**src/rtl/int_to_fp_if.sv**
```systemverilog
// int_to_fp_if: operand and result channels of the integer-to-bfloat16 converter.
//
// Handshake semantics (both channels): a transfer happens on a rising clk
// edge where the producer's valid and the consumer's ready are both high.
// The consumer side of the operand channel is the converter (ready_o), and
// the consumer side of the result channel is the FPU writeback (result_ready_i).
// While valid is high and ready is low, the producer holds the payload stable.
//
// Signals:
//   valid_i         operand valid (issue -> converter)
//   ready_o         converter can accept an operand (IDLE only)
//   int_i[31:0]     integer operand
//   mode_i          1 = unsigned (WU), 0 = signed (W)
//   result_valid_o  fp_o/flag_o valid (converter -> writeback)
//   result_ready_i  writeback accepts the result
//   fp_o[15:0]      bfloat16 result
//   flag_o[2:0]     {inexact, underflow(0), overflow(0)}
interface int_to_fp_if;
  logic        valid_i;
  logic        ready_o;
  logic [31:0] int_i;
  logic        mode_i;
  logic        result_valid_o;
  logic        result_ready_i;
  logic [15:0] fp_o;
  logic [2:0]  flag_o;

  // master: issue side / writeback side (drives operand, accepts result)
  modport master (
    output valid_i, int_i, mode_i, result_ready_i,
    input  ready_o, result_valid_o, fp_o, flag_o
  );

  // slave: the converter itself
  modport slave (
    input  valid_i, int_i, mode_i, result_ready_i,
    output ready_o, result_valid_o, fp_o, flag_o
  );
endinterface

```
**src/rtl/int_to_fp.sv**
```systemverilog
// int_to_fp: multi-cycle 32-bit signed/unsigned integer to bfloat16 converter
// (FCVT.BF16.W / FCVT.BF16.WU). Normalisation shifts the magnitude left by 8
// or by 1 per cycle, then one cycle of round-to-nearest-even.
//
// Ports:
//   clk_i     clock, rising edge
//   rst_i     asynchronous active-high reset
//   flush_i   synchronous abort back to IDLE (priority over all handshakes)
//   bus       int_to_fp_if.slave operand/result channels
//   state_o   current FSM state (0 IDLE, 1 NORM, 2 ROUND, 3 DONE) for debug
module int_to_fp #(
  parameter int BIAS    = 127,
  parameter int EXP_TOP = BIAS + 31
) (
  input  logic              clk_i,
  input  logic              rst_i,
  input  logic              flush_i,
  int_to_fp_if.slave        bus,
  output logic [1:0]        state_o
);

  typedef enum logic [1:0] {
    IDLE  = 2'd0,
    NORM  = 2'd1,
    ROUND = 2'd2,
    DONE  = 2'd3
  } state_t;

  localparam logic [7:0] EXP_TOP_L = EXP_TOP[7:0];

  state_t      state_q, state_d;
  logic [31:0] mag_q;
  logic [4:0]  shcnt_q;
  logic        sign_q;
  logic [15:0] fp_q;
  logic [2:0]  flag_q;

  // Operand capture: magnitude of the operand under the selected signedness.
  // Signed 0x80000000 negates to itself, which is the correct magnitude.
  logic        cap_sign;
  logic [31:0] cap_mag;
  assign cap_sign = ~bus.mode_i & bus.int_i[31];
  assign cap_mag  = cap_sign ? (~bus.int_i + 32'd1) : bus.int_i;

  // Rounding: mag_q[31] is the hidden one once NORM is left.
  logic [6:0] m_trunc;
  logic       guard_bit;
  logic       sticky_bit;
  logic       round_up;
  logic [7:0] m_sum;
  logic [7:0] exp_r;
  assign m_trunc    = mag_q[30:24];
  assign guard_bit  = mag_q[23];
  assign sticky_bit = |mag_q[22:0];
  assign round_up   = guard_bit & (sticky_bit | m_trunc[0]);
  assign m_sum      = {1'b0, m_trunc} + {7'd0, round_up};
  // m_sum[7] is the mantissa carry-out; it bumps the exponent (max 159).
  assign exp_r      = EXP_TOP_L - {3'd0, shcnt_q} + {7'd0, m_sum[7]};

  // State register
  always_ff @(posedge clk_i or posedge rst_i) begin
    if (rst_i) state_q <= IDLE;
    else       state_q <= state_d;
  end

  // Next-state logic
  always_comb begin
    state_d = state_q;
    if (flush_i) begin
      state_d = IDLE;
    end else begin
      case (state_q)
        IDLE:    if (bus.valid_i) state_d = (cap_mag == 32'd0) ? DONE : NORM;
        NORM:    if (mag_q[31]) state_d = ROUND;
        ROUND:   state_d = DONE;
        DONE:    if (bus.result_ready_i) state_d = IDLE;
        default: state_d = IDLE;
      endcase
    end
  end

  // Output logic
  always_comb begin
    bus.ready_o        = (state_q == IDLE);
    bus.result_valid_o = (state_q == DONE);
    state_o            = state_q;
  end

  assign bus.fp_o   = fp_q;
  assign bus.flag_o = flag_q;

  // Datapath: magnitude/shift count during NORM, result registers written
  // only on zero-operand capture and on leaving ROUND.
  always_ff @(posedge clk_i or posedge rst_i) begin
    if (rst_i) begin
      mag_q   <= '0;
      shcnt_q <= '0;
      sign_q  <= 1'b0;
      fp_q    <= '0;
      flag_q  <= '0;
    end else if (!flush_i) begin
      case (state_q)
        IDLE: begin
          if (bus.valid_i) begin
            sign_q  <= cap_sign;
            mag_q   <= cap_mag;
            shcnt_q <= '0;
            if (cap_mag == 32'd0) begin
              fp_q   <= 16'h0000;
              flag_q <= 3'b000;
            end
          end
        end
        NORM: begin
          if (!mag_q[31]) begin
            if (mag_q[31:24] == 8'd0) begin
              mag_q   <= {mag_q[23:0], 8'd0};
              shcnt_q <= shcnt_q + 5'd8;
            end else begin
              mag_q   <= {mag_q[30:0], 1'b0};
              shcnt_q <= shcnt_q + 5'd1;
            end
          end
        end
        ROUND: begin
          fp_q   <= {sign_q, exp_r, m_sum[6:0]};
          flag_q <= {guard_bit | sticky_bit, 2'b00};
        end
        default: ;
      endcase
    end
  end

endmodule

```
**src/flat_wrapper.sv**
```systemverilog
// flat-port wrapper written by rule: the top's interface ports become plain ports
module int_to_fp_flat 
#(
  parameter int BIAS    = 127,
  parameter int EXP_TOP = BIAS + 31
)
  (clk_i, rst_i, flush_i, state_o, bus_valid_i, bus_int_i, bus_mode_i, bus_result_ready_i, bus_ready_o, bus_result_valid_o, bus_fp_o, bus_flag_o);
  int_to_fp_if bus_i ();
  input  logic clk_i;
  input  logic rst_i;
  input  logic flush_i;
  output logic [1:0] state_o;
  input wire logic [$bits(bus_i.valid_i)-1:0] bus_valid_i;
  input wire logic [$bits(bus_i.int_i)-1:0] bus_int_i;
  input wire logic [$bits(bus_i.mode_i)-1:0] bus_mode_i;
  input wire logic [$bits(bus_i.result_ready_i)-1:0] bus_result_ready_i;
  output wire logic [$bits(bus_i.ready_o)-1:0] bus_ready_o;
  output wire logic [$bits(bus_i.result_valid_o)-1:0] bus_result_valid_o;
  output wire logic [$bits(bus_i.fp_o)-1:0] bus_fp_o;
  output wire logic [$bits(bus_i.flag_o)-1:0] bus_flag_o;
  assign bus_i.valid_i = bus_valid_i;
  assign bus_i.int_i = bus_int_i;
  assign bus_i.mode_i = bus_mode_i;
  assign bus_i.result_ready_i = bus_result_ready_i;
  assign bus_ready_o = bus_i.ready_o;
  assign bus_result_valid_o = bus_i.result_valid_o;
  assign bus_fp_o = bus_i.fp_o;
  assign bus_flag_o = bus_i.flag_o;
  int_to_fp #(.BIAS(BIAS), .EXP_TOP(EXP_TOP)) u_core (.clk_i(clk_i), .rst_i(rst_i), .flush_i(flush_i), .bus(bus_i), .state_o(state_o));
endmodule
```
**config.mk**
```make
export PLATFORM = ihp-sg13g2
export DESIGN_NAME = int_to_fp_flat
export DESIGN_NICKNAME = d
export VERILOG_FILES = /design/src/rtl/int_to_fp_if.sv /design/src/rtl/int_to_fp.sv /design/src/flat_wrapper.sv
export SDC_FILE = /design/constraint.sdc
export NUM_CORES = 1
export LEC_CHECK = 0
export ABC_AREA = 1
export BUFFER_PORTS_ARGS = -buffer_cell sg13g2_buf_2
export CAP_MARGIN = 30
export CORE_MARGIN = 30
export CORE_UTILIZATION = 53
export CTS_CLUSTER_DIAMETER = 80
export CTS_CLUSTER_SIZE = 5
export DETAILED_ROUTE_END_ITERATION = 8
export GPL_TIMING_DRIVEN = 0
export HOLD_SLACK_MARGIN = 0.06
export PLACE_DENSITY = 0.82
export SKIP_LAST_GASP = 1
export SLEW_MARGIN = 0
export SYNTH_ARGS = -nofsm -noshare
export SYNTH_HDL_FRONTEND = slang
export SYNTH_SLANG_ARGS = --single-unit
```
**constraint.sdc**
```tcl
create_clock -name clk_i -period 3.6 [get_ports clk_i]
set_clock_uncertainty 0.2 [all_clocks]
set_input_delay 0.72 -clock clk_i [delete_from_list [all_inputs] [get_ports clk_i]]
set_output_delay 0.72 -clock clk_i [all_outputs]
set_load 0.01 [all_outputs]
```
After elaboration in Yosys (flattened, before gate mapping):

Index checks and enable logic that the tools add are counted.

* bits of input ports: 38
* flip-flop bits (word level): 59
* output and inout port bits: 23
* logic and storage cells: 61

* $add $sub $neg: 6
* equal/unequal tests: 9
* reduce and logical (&&, ||, !) cells: 11
* bitwise gates (word level): 7
* mux-type cells: 21

Operators with widths (count)
* $mux 32: 4
* $pmux 32 s2: 1
* $add 32x1->32 const B: 1
* $logic_not 32->1: 1
* $mux 16: 2
* $not 32->32: 1
* $pmux 16 s2: 1
* $reduce_or 23->1: 1
* $mux 5: 3
* $mux 2: 5
* $pmux 5 s2: 1
* $reduce_and 3->1: 3
* $add 7x1->8: 1
* $add 8x1->8: 1
* $logic_not 8->1: 1
* $pmux 2 s4: 1
* $reduce_and 4->1: 2
* $sub 8x5->8 const A: 1
* $mux 3: 2
* $ne 3x3->1 const B: 2
* $pmux 3 s2: 1
* $add 5x1->5 const B: 1
* $add 5x4->5 const B: 1
* $eq 2x2->1 const B: 2
* other kinds (9): 14

Depth between registers and ports, before layout:

Gate-level depths: netlist of the first run.

* depth after elaboration: 8
* depth in mapped cells: 22
* mapped depth without buffers: 20

Least setup slack after synthesis of the first run:

Ideal clock, no wire load.

* path type: input port to flip-flop
* start point: input port bus_int_i[1]
* end point: register u_core.flag_q[2] (netlist: u_core.bus.flag_o[2])
* path slack: 0.657 ns
* stages: 22
* required time: 3.282 ns
* library setup time: 0.118 ns
* arrival: 2.625 ns
* path buffers: 2
* cells stage by stage: nor2_2 -> nand4_1 -> nor3_2 -> nand3_1 -> nor3_2 -> nand3_1 -> nor2_2 -> nand3_1 -> nand2_2 -> nand2_1 -> nand2_1 -> nand2_2 -> nor2_2 -> nand2_2 -> nor2_2 -> nand2_2 -> nand2_2 -> buf_8 -> nand2_2 -> buf_8 -> nand2_2 -> nand2_2

* cells in the longest elaborated chain, start to end: 6

Ends and longest elaborated chain
* start: declaration: RTL line flat_wrapper.sv:14 `input wire logic [$bits(bus_i.int_i)-1:0] bus_int_i;`
* $not 32->32: RTL line int_to_fp.sv:43 `assign cap_mag = cap_sign ? (~bus.int_i + 32'd1) : bus.int_i;`
* $add 32x1->32: RTL line int_to_fp.sv:43
* $mux 32 (*): RTL line int_to_fp.sv:43
* $logic_not 32->1 (*): RTL line int_to_fp.sv:108 `if (cap_mag == 32'd0) begin`
* $ne 2x1->1 (no line) (*)
* $reduce_and 4->1 (no line) (*)
* end signal: assignment: RTL line int_to_fp.sv:127 `flag_q <= {guard_bit | sticky_bit, 2'b00};`
* end: declaration: RTL line int_to_fp.sv:36 `logic [2:0] flag_q;`

Mark *: on every way between the ends. The rest lies on a longest branch, timed or not.
A chain may end at the register's enable or synchronous reset.

Worst setup path after layout of the first run:

* start point: input port bus_int_i[0]
* end point: register u_core.fp_q[6] (netlist: u_core.bus.fp_o[6])

* cells in the longest elaborated chain, start to end: 6

Ends and longest elaborated chain
* $not 32->32: RTL line int_to_fp.sv:43
* $add 32x1->32: RTL line int_to_fp.sv:43
* $mux 32 (*): RTL line int_to_fp.sv:43
* $logic_not 32->1 (*): RTL line int_to_fp.sv:108
* $ne 2x1->1 (no line) (*)
* $reduce_and 4->1 (no line) (*)
* end signal: assignment: RTL line int_to_fp.sv:126 `fp_q <= {sign_q, exp_r, m_sum[6:0]};`
* end: declaration: RTL line int_to_fp.sv:35 `logic [15:0] fp_q;`

Marked as above.

==> metrics.md, run 1 <==
| Metric | Value |
|---|---|
| Max incr delay on CP | roughly 200 ps |
| Drt initial violations | 348 |
| Top-area cell type share of the netlist area | 37.8% |
| Final cell count without fillers | 707 |
| Slew @ Worst Pin | 368 ps |
| Worst r2r src | u_core.state_o[1] |
| Final WL | 16.8 mm |
| Hold-fix buffers, CTS | 0 |
| Metal4 usage | 0.156% |
| Hold Fails Final Rpt | 0 |
| # DRC | 0 |
| CTS Sinks | 56 |
| Antenna cells | 0 |
| Leak | 340 nW |
| Max-slew violation count | 0 |
| N_taps | 0 |
| Endpoints failing setup | 0 |
| CTS Buf Count | 9 |
| Initial antenna violation count | 0 |
| GPL Wtd Cong | approximately 0.52 |
| Worst setup EP type | register |
| Sum Neg Setup Slack | 0 ps |
| Root Buffer | buf_4 |
| Critical Path Source | bus_int_i[0] |
| Clock share of power | 9.4% |
| CTS Buffer Depth | 2 |
| DR WL Metal4 | 979 um |
| F_max | 0.292 GHz |
| Initial Utilization | 54.9% |
| Clk Latency, worst-skew pair | 240 ps |
| Part of the cycle the worst path needs | 95.1% |
| CTS tree | built |
| HP Class | register to register |
| Metal3 wire length | approximately 7.8 mm |
| Internal reg-to-reg setup slack | ~1400 ps |
| Worst path slowest cell | nand3_1 |
| Top cells by count, synth | 95 x nand2_1, 84 x inv_1, 77 x a21oi_1 |
| #FFs+latches synth | 56 |
| First-pass GRT wire length | approximately 26 mm |
| Pwr Total | around 0.0024 W |
| Wl on Metal2 | a little over 8 mm |
| Vias/cell | between 6 and 7 |
| Maxcap violations | 0 |
| DRT Pass-1 Iters | 4 |
| Distinct cells, synth | 25 |
| Synth area leaders | dfrbpq_1 38%, a21oi_1 9.6%, nand2_1 9.5%, nand3_1 7.9%, inv_1 6.3% |
| I/O pin cnt | 61 |
| Rows | 30 |
| Hold Path End | u_core.bus.flag_o[2] |
| Sequential share of the synthesized area | 37.8% |
| Average size of a mapped cell | roughly 12 um2 |
| Area post-placement | 8070 um2 |
| Layout cell share with drive strength beyond 1 | 15.7% |
| Worst vdd ir | 3.13 mV |
| Die span in y | 177 um |
| Net count reported at finish | between 700 and 800 |
| Crit path max fanout | 8 |
| Pint | 0.00160 W |
| DR vias | 4468 |
| Fin area | 8300 um2 |
| End of the worst register-to-register path | u_core.mag_q[8] |
| Status | complete, no violations |
| Most numerous cell on the critical path | nand2_2 |
| Combinational power share | a little over a third |
| Cells after synthesis | just under 600 |
| Hold depth | 2 |
| Crit path time final | around 3400 ps |
| Inst Count DP | 686 |
| Pin count of the biggest net entering global routing | 9 |
| Worst path required time | 3520 ps |
| Setup slack after layout | 178 ps |
| YS warnings | 1 |
| Max-fanout violation count | 0 |
| DRT antenna net count | 0 |
| Pwr/cell area | 284 nW/um2 |
| Overall Global Routing Usage | 6.97% |
| Most common cell in the synthesized netlist | nand2_1 |
| Area grow syn2layout | 14.2% |
| Post-DP HPWL | 13.6 mm |
| H-tree depth | 3 |
| Reg2Reg Depth | 11 |
| Clk slew on worst S/H paths | 50 ps |
| Die area | 31400 um2 |
| Core area | 13200 um2 |
| Post-Synthesis Cell Area | 7260 um2 |
| Place WS | -280 ps |
| Metal3 Resource Use GR | 11.3% |
| Input/output buffers | 58 |
| Relative slew slack | 85.3% |
| Crit-path cells | buf_2, nor2_2, nand4_1, nor3_2, nand3_1, nor3_2, nand3_1, nor3_2, buf_1, nand3_1, nand2_1, nand3_1, nand2_1, nand2_1, nor2_2, nand2_2, nand2_2, buf_8, buf_2, nand2_2, buf_8, buf_2, nand2_2, nand2_2 |
| Startpoint class of the critical path | primary input |
| CP Class | primary input to register |
| Crit path DAT | 3340 ps |
| Ys flop type | dfrbpq_1 |
| Most used routing layer | Metal2 |
| Sequential Power Share | a little over half |
| Number of global-route vias before repair | approximately 4200 |
| Area leader, netlist | dfrbpq_1 |
| Die width | 177 um |
| WL/cell | about 24 um |
| Metal2 usage | 17.0% |
| Hold path start | u_core.bus.flag_o[2] |
| Aggregate global routing overflow | 0 |
| Switching Fraction | 32.0% |
| Switching pwr | 0.000756 W |
==> routing by layer <==
layer	vias to the layer above	share of wire (%)
Metal1	2246	-
Metal2	2008	48
Metal3	214	46
Metal4	0	5.8
Metal5	-	0
==> how the worst max path moves through the flow <==
stage | end | slack (ps) | depth (start not counted)
after CTS | u_core.bus.fp_o[4] | 90 | 23
after global routing | u_core.bus.fp_o[8] | -20 | 24
after global placement | u_core.bus.fp_o[3] | 260 | 23
final | u_core.bus.fp_o[6] | 180 | 24
after detailed placement | u_core.bus.fp_o[4] | -280 | 23
after floorplan | u_core.bus.flag_o[2] | 660 | 22
==> worst max-delay path: cells and delay by family <==
kind,cells,cell delay [ps]
simple gates,18,1980
buf+inv,6,630
==> cell families (layout without fill, tap and decap cells) <==
kind of cell	Yosys count	in the layout	share of synthesized area, %
and+or+nand+nor	285	285	34.4
AOI/OAI and AO/OA	130	130	17.3
buffers and inverters	115	232	10.1
DFF	56	56	37.8
xor gates and xnor gates	2	2	0.400
other	1	2	0.0999
==> sequential cells by signal, indices dropped and copies added, names as in the netlist <==
name and flops:
u_core.state_o 2, u_core.bus.flag_o 1, u_core.sign_q 1, u_core.mag_q 32
u_core.shcnt_q 5, u_core.bus.fp_o 15
==> per-stage QoR <==
| step | util, % | hold WS, ps |
|---|---|---|
| global route | 62.7 | 102 |
| global placement | 59.0 | 74.3 |
| CTS | 62.1 | 93.3 |
| detailed placement | 61.0 | 77.8 |
| floorplan | - | 72.3 |
| finish | 62.7 | 89.9 |
==> power groups by stage <==
stage	logic [W]	clock network, W	registers, W
final	0.000863	0.000221	0.00128
after global routing	0.000956	0.000243	0.00129
after CTS	0.000845	0.000225	0.00128
after detailed placement	0.000839	0	0.00129
after global placement	0.000773	0	0.00128
after floorplan	0.000542	0	0.00129
==> cells in the final DEF, fill, tap and decap left out <==
master,synthesis,layout
nand2_2,28,28
o21ai_1,17,17
dfrbpq_1,56,56
a221oi_1,1,1
nand4_1,10,10
nor2_2,5,5
nor2_1,41,41
nor3_1,13,13
nor3_2,3,3
nand3_1,63,63
buf_2,1,62
buf_4,2,11
nor4_1,5,5
nand3b_1,14,14
buf_1,26,73
xnor2_1,2,2
a22oi_1,31,31
inv_1,84,84
nor2b_1,2,2
nand2b_1,6,6
a21oi_1,77,77
a21o_1,4,4
buf_8,2,2
nand2_1,95,95
tielo,1,2
==> layout make-up <==
| type | count | area [um2] |
|---|---|---|
| Tie cell | 2 | 14.5 |
| Clock buffer | 9 | 131 |
| Multi-Input combinational cell | 417 | 3780 |
| Fill cell | 742 | 4930 |
| Timing Repair Buffer | 108 | 894 |
| Sequential cell | 56 | 2740 |
| Buffer | 31 | 274 |
| Inverter | 84 | 457 |
==> repair_timing <==
| item | in CTS | in global routing |
|---|---|---|
| setup buffers | 2 | 10 |
| pin swaps | 2 | 8 |
| setup endpoints to repair | 8 | 10 |
| gates cloned | 0 | 0 |
| gates resized for setup | 0 | 3 |
Note: power is estimated with default switching activity, not from simulation.
==> run 2, diff against run 1 <==
PLACE_DENSITY = 0.83   (was 0.82)
==> metrics.md, run 2 (same netlist as run 1, synthesis figures left out) <==
| Metric | Value |
|---|---|
| Status | complete, no violations (unchanged) |
| Maxcap violations | 0 (unchanged) |
| # DRC | 0 (unchanged) |
| GPL Wtd Cong | 0.524 (about the same) |
| Place WS | -246 ps (was -280 ps) |
| First-pass GRT wire length | 25.9 mm (was 25.8 mm) |
| Rows | 30 (unchanged) |
| Net count reported at finish | 740 (was 747) |
| Overall Global Routing Usage | 7.06% (was 6.97%) |
| Slew @ Worst Pin | 321 ps (was 368 ps) |
| Hold Fails Final Rpt | 0 (unchanged) |
| Max-slew violation count | 0 (unchanged) |
| Most frequent cells in the layout | 95 x nand2_1, 84 x inv_1, 77 x a21oi_1 (unchanged) |
| Setup slack after layout | 149 ps (was 178 ps) |
| Part of the cycle the worst path needs | 95.9% (was 95.1%) |
| Max FFs per register | 32 (unchanged) |
| Clk Latency, worst-skew pair | 240 ps (about the same) |
| Startpoint class of the critical path | primary input (unchanged) |
| Drt initial violations | 318 (was 348) |
| WL/cell | 23.6 um (was 23.7 um) |
| Worst vdd ir | 4.02 mV (was 3.13 mV) |
| Layout cell share with drive strength beyond 1 | 15.9% (was 15.7%) |
| Clk slew on worst S/H paths | 50 ps (about the same) |
| Die width | 177 um (unchanged) |
| N_taps | 0 (unchanged) |
| CP Class | primary input to register (unchanged) |
| Wl on Metal2 | 8.00 mm (was 8.05 mm) |
| Die area | 31400 um2 (unchanged) |
| Pwr/cell area | 286 nW/um2 (was 284 nW/um2) |
| DR WL Metal4 | 837 um (was 979 um) |
| Initial Utilization | 54.9% (unchanged) |
| Vias/cell | 6.26 (was 6.32) |
| Metal3 wire length | 7.71 mm (was 7.76 mm) |
| Area post-placement | 8070 um2 (about the same) |
| Relative slew slack | 87.2% (was 85.3%) |
| CTS tree | built (unchanged) |
| DR vias | 4380 (was 4468) |
| Max-fanout violation count | 0 (unchanged) |
| Fin area | 8250 um2 (was 8300 um2) |
| Post-DP HPWL | 13.7 mm (was 13.6 mm) |
| F_max | 0.290 GHz (was 0.292 GHz) |
| Root Buffer | buf_4 (unchanged) |
| Die span in y | 177 um (unchanged) |
| Crit path time final | 3450 ps (was 3420 ps) |
| DRT Pass-1 Iters | 4 (unchanged) |
| Number of global-route vias before repair | 4215 (was 4225) |
| Worst setup EP type | register (unchanged) |
| Leak | 345 nW (was 340 nW) |
| DRT antenna net count | 0 (unchanged) |
| Antenna cells | 0 (unchanged) |
| Crit path DAT | 3380 ps (was 3340 ps) |
| Core area | 13200 um2 (unchanged) |
| I/O pin cnt | 61 (unchanged) |
| Crit path max fanout | 8 (unchanged) |
| HP Class | register to register (unchanged) |
| Worst path required time | 3530 ps (was 3520 ps) |
| CTS Buf Count | 9 (unchanged) |
| Hold-fix buffers, CTS | 0 (unchanged) |
| Fillers | 736 (was 742) |
| CTS Buffer Depth | 2 (unchanged) |
| Initial antenna violation count | 0 (unchanged) |
| Reg with most FFs | u_core.mag_q (unchanged) |
| Aggregate global routing overflow | 0 (unchanged) |
| Endpoints failing setup | 0 (unchanged) |
| Input/output buffers | 58 (unchanged) |
| Pin count of the biggest net entering global routing | 9 (unchanged) |
| H-tree depth | 3 (unchanged) |
| Sum Neg Setup Slack | 0 ps (unchanged) |
| Final WL | 16.6 mm (was 16.8 mm) |
| Area grow syn2layout | 13.6% (was 14.2%) |
| CTS Sinks | 56 (unchanged) |
| Commonest non-fill, non-tap cell in the layout | nand2_1 (unchanged) |
-- run 2: cell types whose count changed in the layout (fill, tap and decap cells not counted), sizes merged --
cell  previous run  this run
buf            148       141
-- run 2: routing by layer --
metal   share of wire, %  up-vias  GRT usage, %
Metal1                 -     2230             -
Metal3                47      170          11.6
Metal4               5.1        2         0.284
Metal5            0.0060        -             0
Metal2                48     1978          17.0
-- run 2: layout make-up --
class	count	area (um2)	share of cell area (%)
Timing Repair Buffer	101	849	10.3
Multi-Input combinational cell	417	3780	45.8
Tie cell	2	14.5	0.176
Buffer	31	274	3.32
Sequential cell	56	2740	33.2
Inverter	84	457	5.54
Clock buffer	9	131	1.58
-- run 2: where the power goes --
part	internal [W]	switching, W	total, W
clock	0.0000922	0.000126	0.000219
combinational	0.000313	0.000548	0.000861
sequential	0.00119	0.0000831	0.00128
total	0.00160	0.000757	0.00236
-- run 2: what timing repair did --
item / in CTS / in global routing
setup endpoints to repair: 0 / 10
setup buffers: 0 / 6
resized for setup: 0 / 1
-- run 2: metrics by stage --
stage	total power, W	util (%)	instances	hold WS, ps
floorplan	0.00183	-	590	72.3
global placement	0.00206	59.0	648	74.5
detailed placement	0.00213	61.0	685	76.5
CTS	0.00235	62.0	694	91.8
global route	0.00250	62.4	700	101
finish	0.00236	62.4	700	89.6
-- run 2: worst paths after layout --
| path | startpoint | to | slack, ps | depth (start not counted) |
|---|---|---|---|---|
| setup / recovery | bus_int_i[0] | u_core.bus.fp_o[2] | 150 | 24 |
| hold reg to reg | u_core.bus.flag_o[2] | u_core.bus.flag_o[2] | 90 | 2 |
| setup reg to reg | u_core.state_o[0] | u_core.mag_q[8] | 1440 | 11 |
| min in group asynchronous | rst_i | u_core.shcnt_q[4] | 670 | 3 |
| hold / removal | u_core.bus.flag_o[2] | u_core.bus.flag_o[2] | 90 | 2 |
| max in group asynchronous | rst_i | u_core.mag_q[23] | 1950 | 5 |
-- run 2: critical path, stage by stage --
cell and delay [ps]:
buf_2 90, nor2_2 100, nand4_1 210, nor3_2 180, nand3_1 170, nor3_2 160, nand3_1 120, buf_4 110
nor3_2 140, nand3_1 130, nand2_1 90, nand3_1 110, nand2_1 60, nand2_1 70, nor2_2 70, nand2_2 80
nand2_2 50, buf_8 70, buf_1 150, nand2_2 150, buf_8 120, buf_2 140, nand2_2 50, nand2_2 40
==> run 3, diff against run 2 <==
PLACE_DENSITY = 0.86   (was 0.83)
clock period = 2.9 ns   (was 3.6 ns; I/O delays follow)
==> metrics.md, run 3 (same netlist as run 1, synthesis figures left out) <==
| Metric | Value |
|---|---|
| Hold Fails Final Rpt | 0 (unchanged) |
| Max incr delay on CP | 130 ps (was 210 ps) |
| Clk slew on worst S/H paths | 50 ps (about the same) |
| Die span in y | 177 um (unchanged) |
| Area post-placement | 8070 um2 (unchanged) |
| Fin area | 8710 um2 (was 8250 um2) |
| Root Buffer | buf_4 (unchanged) |
| Status | complete, no violations (unchanged) |
| Fillers | 676 (was 736) |
| Initial antenna violation count | 0 (unchanged) |
| Input/output buffers | 58 (unchanged) |
| Area grow syn2layout | 19.9% (was 13.6%) |
| Final design utilization | 65.9% (was 62.4%) |
| Number of global-route vias before repair | 4469 (was 4215) |
| Final WL | 17.9 mm (was 16.6 mm) |
| Crit path DAT | 2770 ps (was 3380 ps) |
| Max-fanout violation count | 0 (unchanged) |
| H-tree depth | 3 (unchanged) |
| Maxcap violations | 0 (unchanged) |
| WL/cell | 24.1 um (was 23.6 um) |
| Worst vdd ir | 5.70 mV (was 4.02 mV) |
| Overall Global Routing Usage | 7.51% (was 7.06%) |
| Reg2Reg Depth | 11 (unchanged) |
| Core area | 13200 um2 (unchanged) |
| Sum Neg Setup Slack | 0 ps (unchanged) |
| Drt initial violations | 334 (was 318) |
| Max-slew violation count | 0 (unchanged) |
| Worst path slowest cell | nand3_1 (was nand4_1) |
| Aggregate global routing overflow | 0 (unchanged) |
| Pin count of the biggest net entering global routing | 9 (unchanged) |
| Commonest non-fill, non-tap cell in the layout | buf_1 (was nand2_1) |
| Pwr/cell area | 345 nW/um2 (was 286 nW/um2) |
| HP Class | register to register (unchanged) |
| End of the worst register-to-register path | u_core.mag_q[4] (was u_core.mag_q[8]) |
| Vias/cell | 6.34 (was 6.26) |
| DRT antenna net count | 0 (unchanged) |
| Worst r2r src | u_core.state_o[1] (was u_core.state_o[0]) |
| First-pass GRT wire length | 27.8 mm (was 25.9 mm) |
| Worst setup EP type | register (unchanged) |
| Reg with most FFs | u_core.mag_q (unchanged) |
| Setup slack after layout | 62.0 ps (was 149 ps) |
| GPL Wtd Cong | 0.526 (was 0.524) |
| Rows | 30 (unchanged) |
| Max FFs per register | 32 (unchanged) |
| Part of the cycle the worst path needs | 97.9% |
| Crit path time final | 2840 ps |
| Slew @ Worst Pin | 332 ps (was 321 ps) |
| CTS Buf Count | 9 (unchanged) |
| Antenna cells | 0 (unchanged) |
| Most frequent cells in the layout | 105 x buf_1, 92 x nand2_1, 80 x inv_1 (was 95 x nand2_1, 84 x inv_1, 77 x a21oi_1) |
| CTS tree | built (unchanged) |
| CTS Sinks | 56 (unchanged) |
| # DRC | 0 (unchanged) |
| Top delay family on crit path | simple AND/OR/NAND/NOR gates (unchanged) |
| Leak | 331 nW (was 345 nW) |
| Place WS | -817 ps (was -246 ps) |
| Die width | 177 um (unchanged) |
| Inst Count DP | 685 (unchanged) |
| Startpoint class of the critical path | primary input (unchanged) |
| Net count reported at finish | 782 (was 740) |
| Critical Path Stages | 25 (was 24) |
| F_max | 0.352 GHz |
| Initial Utilization | 54.9% (unchanged) |
| CTS Buffer Depth | 2 (unchanged) |
| Hold-fix buffers, CTS | 0 (unchanged) |
| Hold depth | 2 (unchanged) |
| RSZ-0062 raised after global routing | true |
| Crit path to | u_core.bus.fp_o[15] (was u_core.bus.fp_o[2]) |
| Relative slew slack | 86.8% (was 87.2%) |
| Internal reg-to-reg setup slack | 680 ps (was 1440 ps) |
| Crit path max fanout | 8 (unchanged) |
| Post-DP HPWL | 13.6 mm (was 13.7 mm) |
| I/O pin cnt | 61 (unchanged) |
| Final cell count without fillers | 742 (was 700) |
| Layout cell share with drive strength beyond 1 | 16.8% (was 15.9%) |
| Most numerous cell on the critical path | nand2_2 (unchanged) |
| Bufs and invs on worst path | 9 (was 6) |
| Worst path required time | 2830 ps (was 3530 ps) |
| Endpoints failing setup | 0 (unchanged) |
| CP Class | primary input to register (unchanged) |
| Clk Latency, worst-skew pair | 240 ps (about the same) |
| DRT Pass-1 Iters | 4 (unchanged) |
| N_taps | 0 (unchanged) |
| Die area | 31400 um2 (unchanged) |
| DR vias | 4702 (was 4380) |
| Critical Path Source | bus_int_i[2] (was bus_int_i[0]) |
run 3: cell count changes in the layout (fill, tap and decap cells not counted), sizes merged:
cell,delta
buf,+42
run 3: what timing repair did:
| item | 4_1_cts | 5_1_grt |
|---|---|---|
| gates cloned | 0 | 0 |
| setup buffers | 45 | 13 |
| pin swaps | 18 | 19 |
| endpoints found under the setup margin | 17 | 19 |
| gates resized for setup | 16 | 12 |
run 3: metal layers:
metal	up-vias	wire (um)	global-route usage [%]
Metal1	2318	-	-
Metal3	275	7990	11.6
Metal5	-	0	0
Metal2	2109	8510	18.5
Metal4	0	1380	0.753
run 3: area by class of cell:
cell class | count | area, um2 | share of cell area [%]
repair buffers | 144 | 1280 | 14.7
tie cells | 2 | 14.5 | 0.167
flip-flops and latches | 56 | 2740 | 31.5
multi-input cells | 417 | 3810 | 43.8
inverters | 84 | 464 | 5.33
plain buffers | 30 | 259 | 2.98
clock buffers | 9 | 131 | 1.50
run 3: power by group:
part / switching (W) / internal, W
Clock: 0.000164 / 0.000115
Sequential: 0.000103 / 0.00148
Combinational: 0.000703 / 0.000436
run 3: worst reg2reg max path, stage by stage (launching register included):
cell and delay [ps]:
dfrbpq_1 180, buf_1 120, nor2_1 140, buf_1 220
inv_1 100, nor2_1 280, inv_1 230, buf_1 140
buf_1 150, nor2_1 80, a21oi_1 100, a22oi_1 120
run 3: per-stage QoR:
stage	power, W	hold WS [ps]
after global routing	0.00317	105
after CTS	0.00298	91.5
final	0.00300	90.1
after global placement	0.00255	74.9
after detailed placement	0.00265	78.0
after floorplan	0.00227	72.3
run 3: worst min path at each step:
stage,end,slack [ps],start
2_1_floorplan,u_core.shcnt_q[1],70,u_core.shcnt_q[1]
3_3_place_gp,u_core.bus.fp_o[5],70,u_core.bus.fp_o[5]
3_5_place_dp,u_core.bus.fp_o[8],80,u_core.bus.fp_o[8]
4_1_cts,u_core.bus.fp_o[8],90,u_core.bus.fp_o[8]
5_1_grt,u_core.bus.flag_o[2],100,u_core.bus.flag_o[2]
6_report,u_core.bus.fp_o[8],90,u_core.bus.fp_o[8]
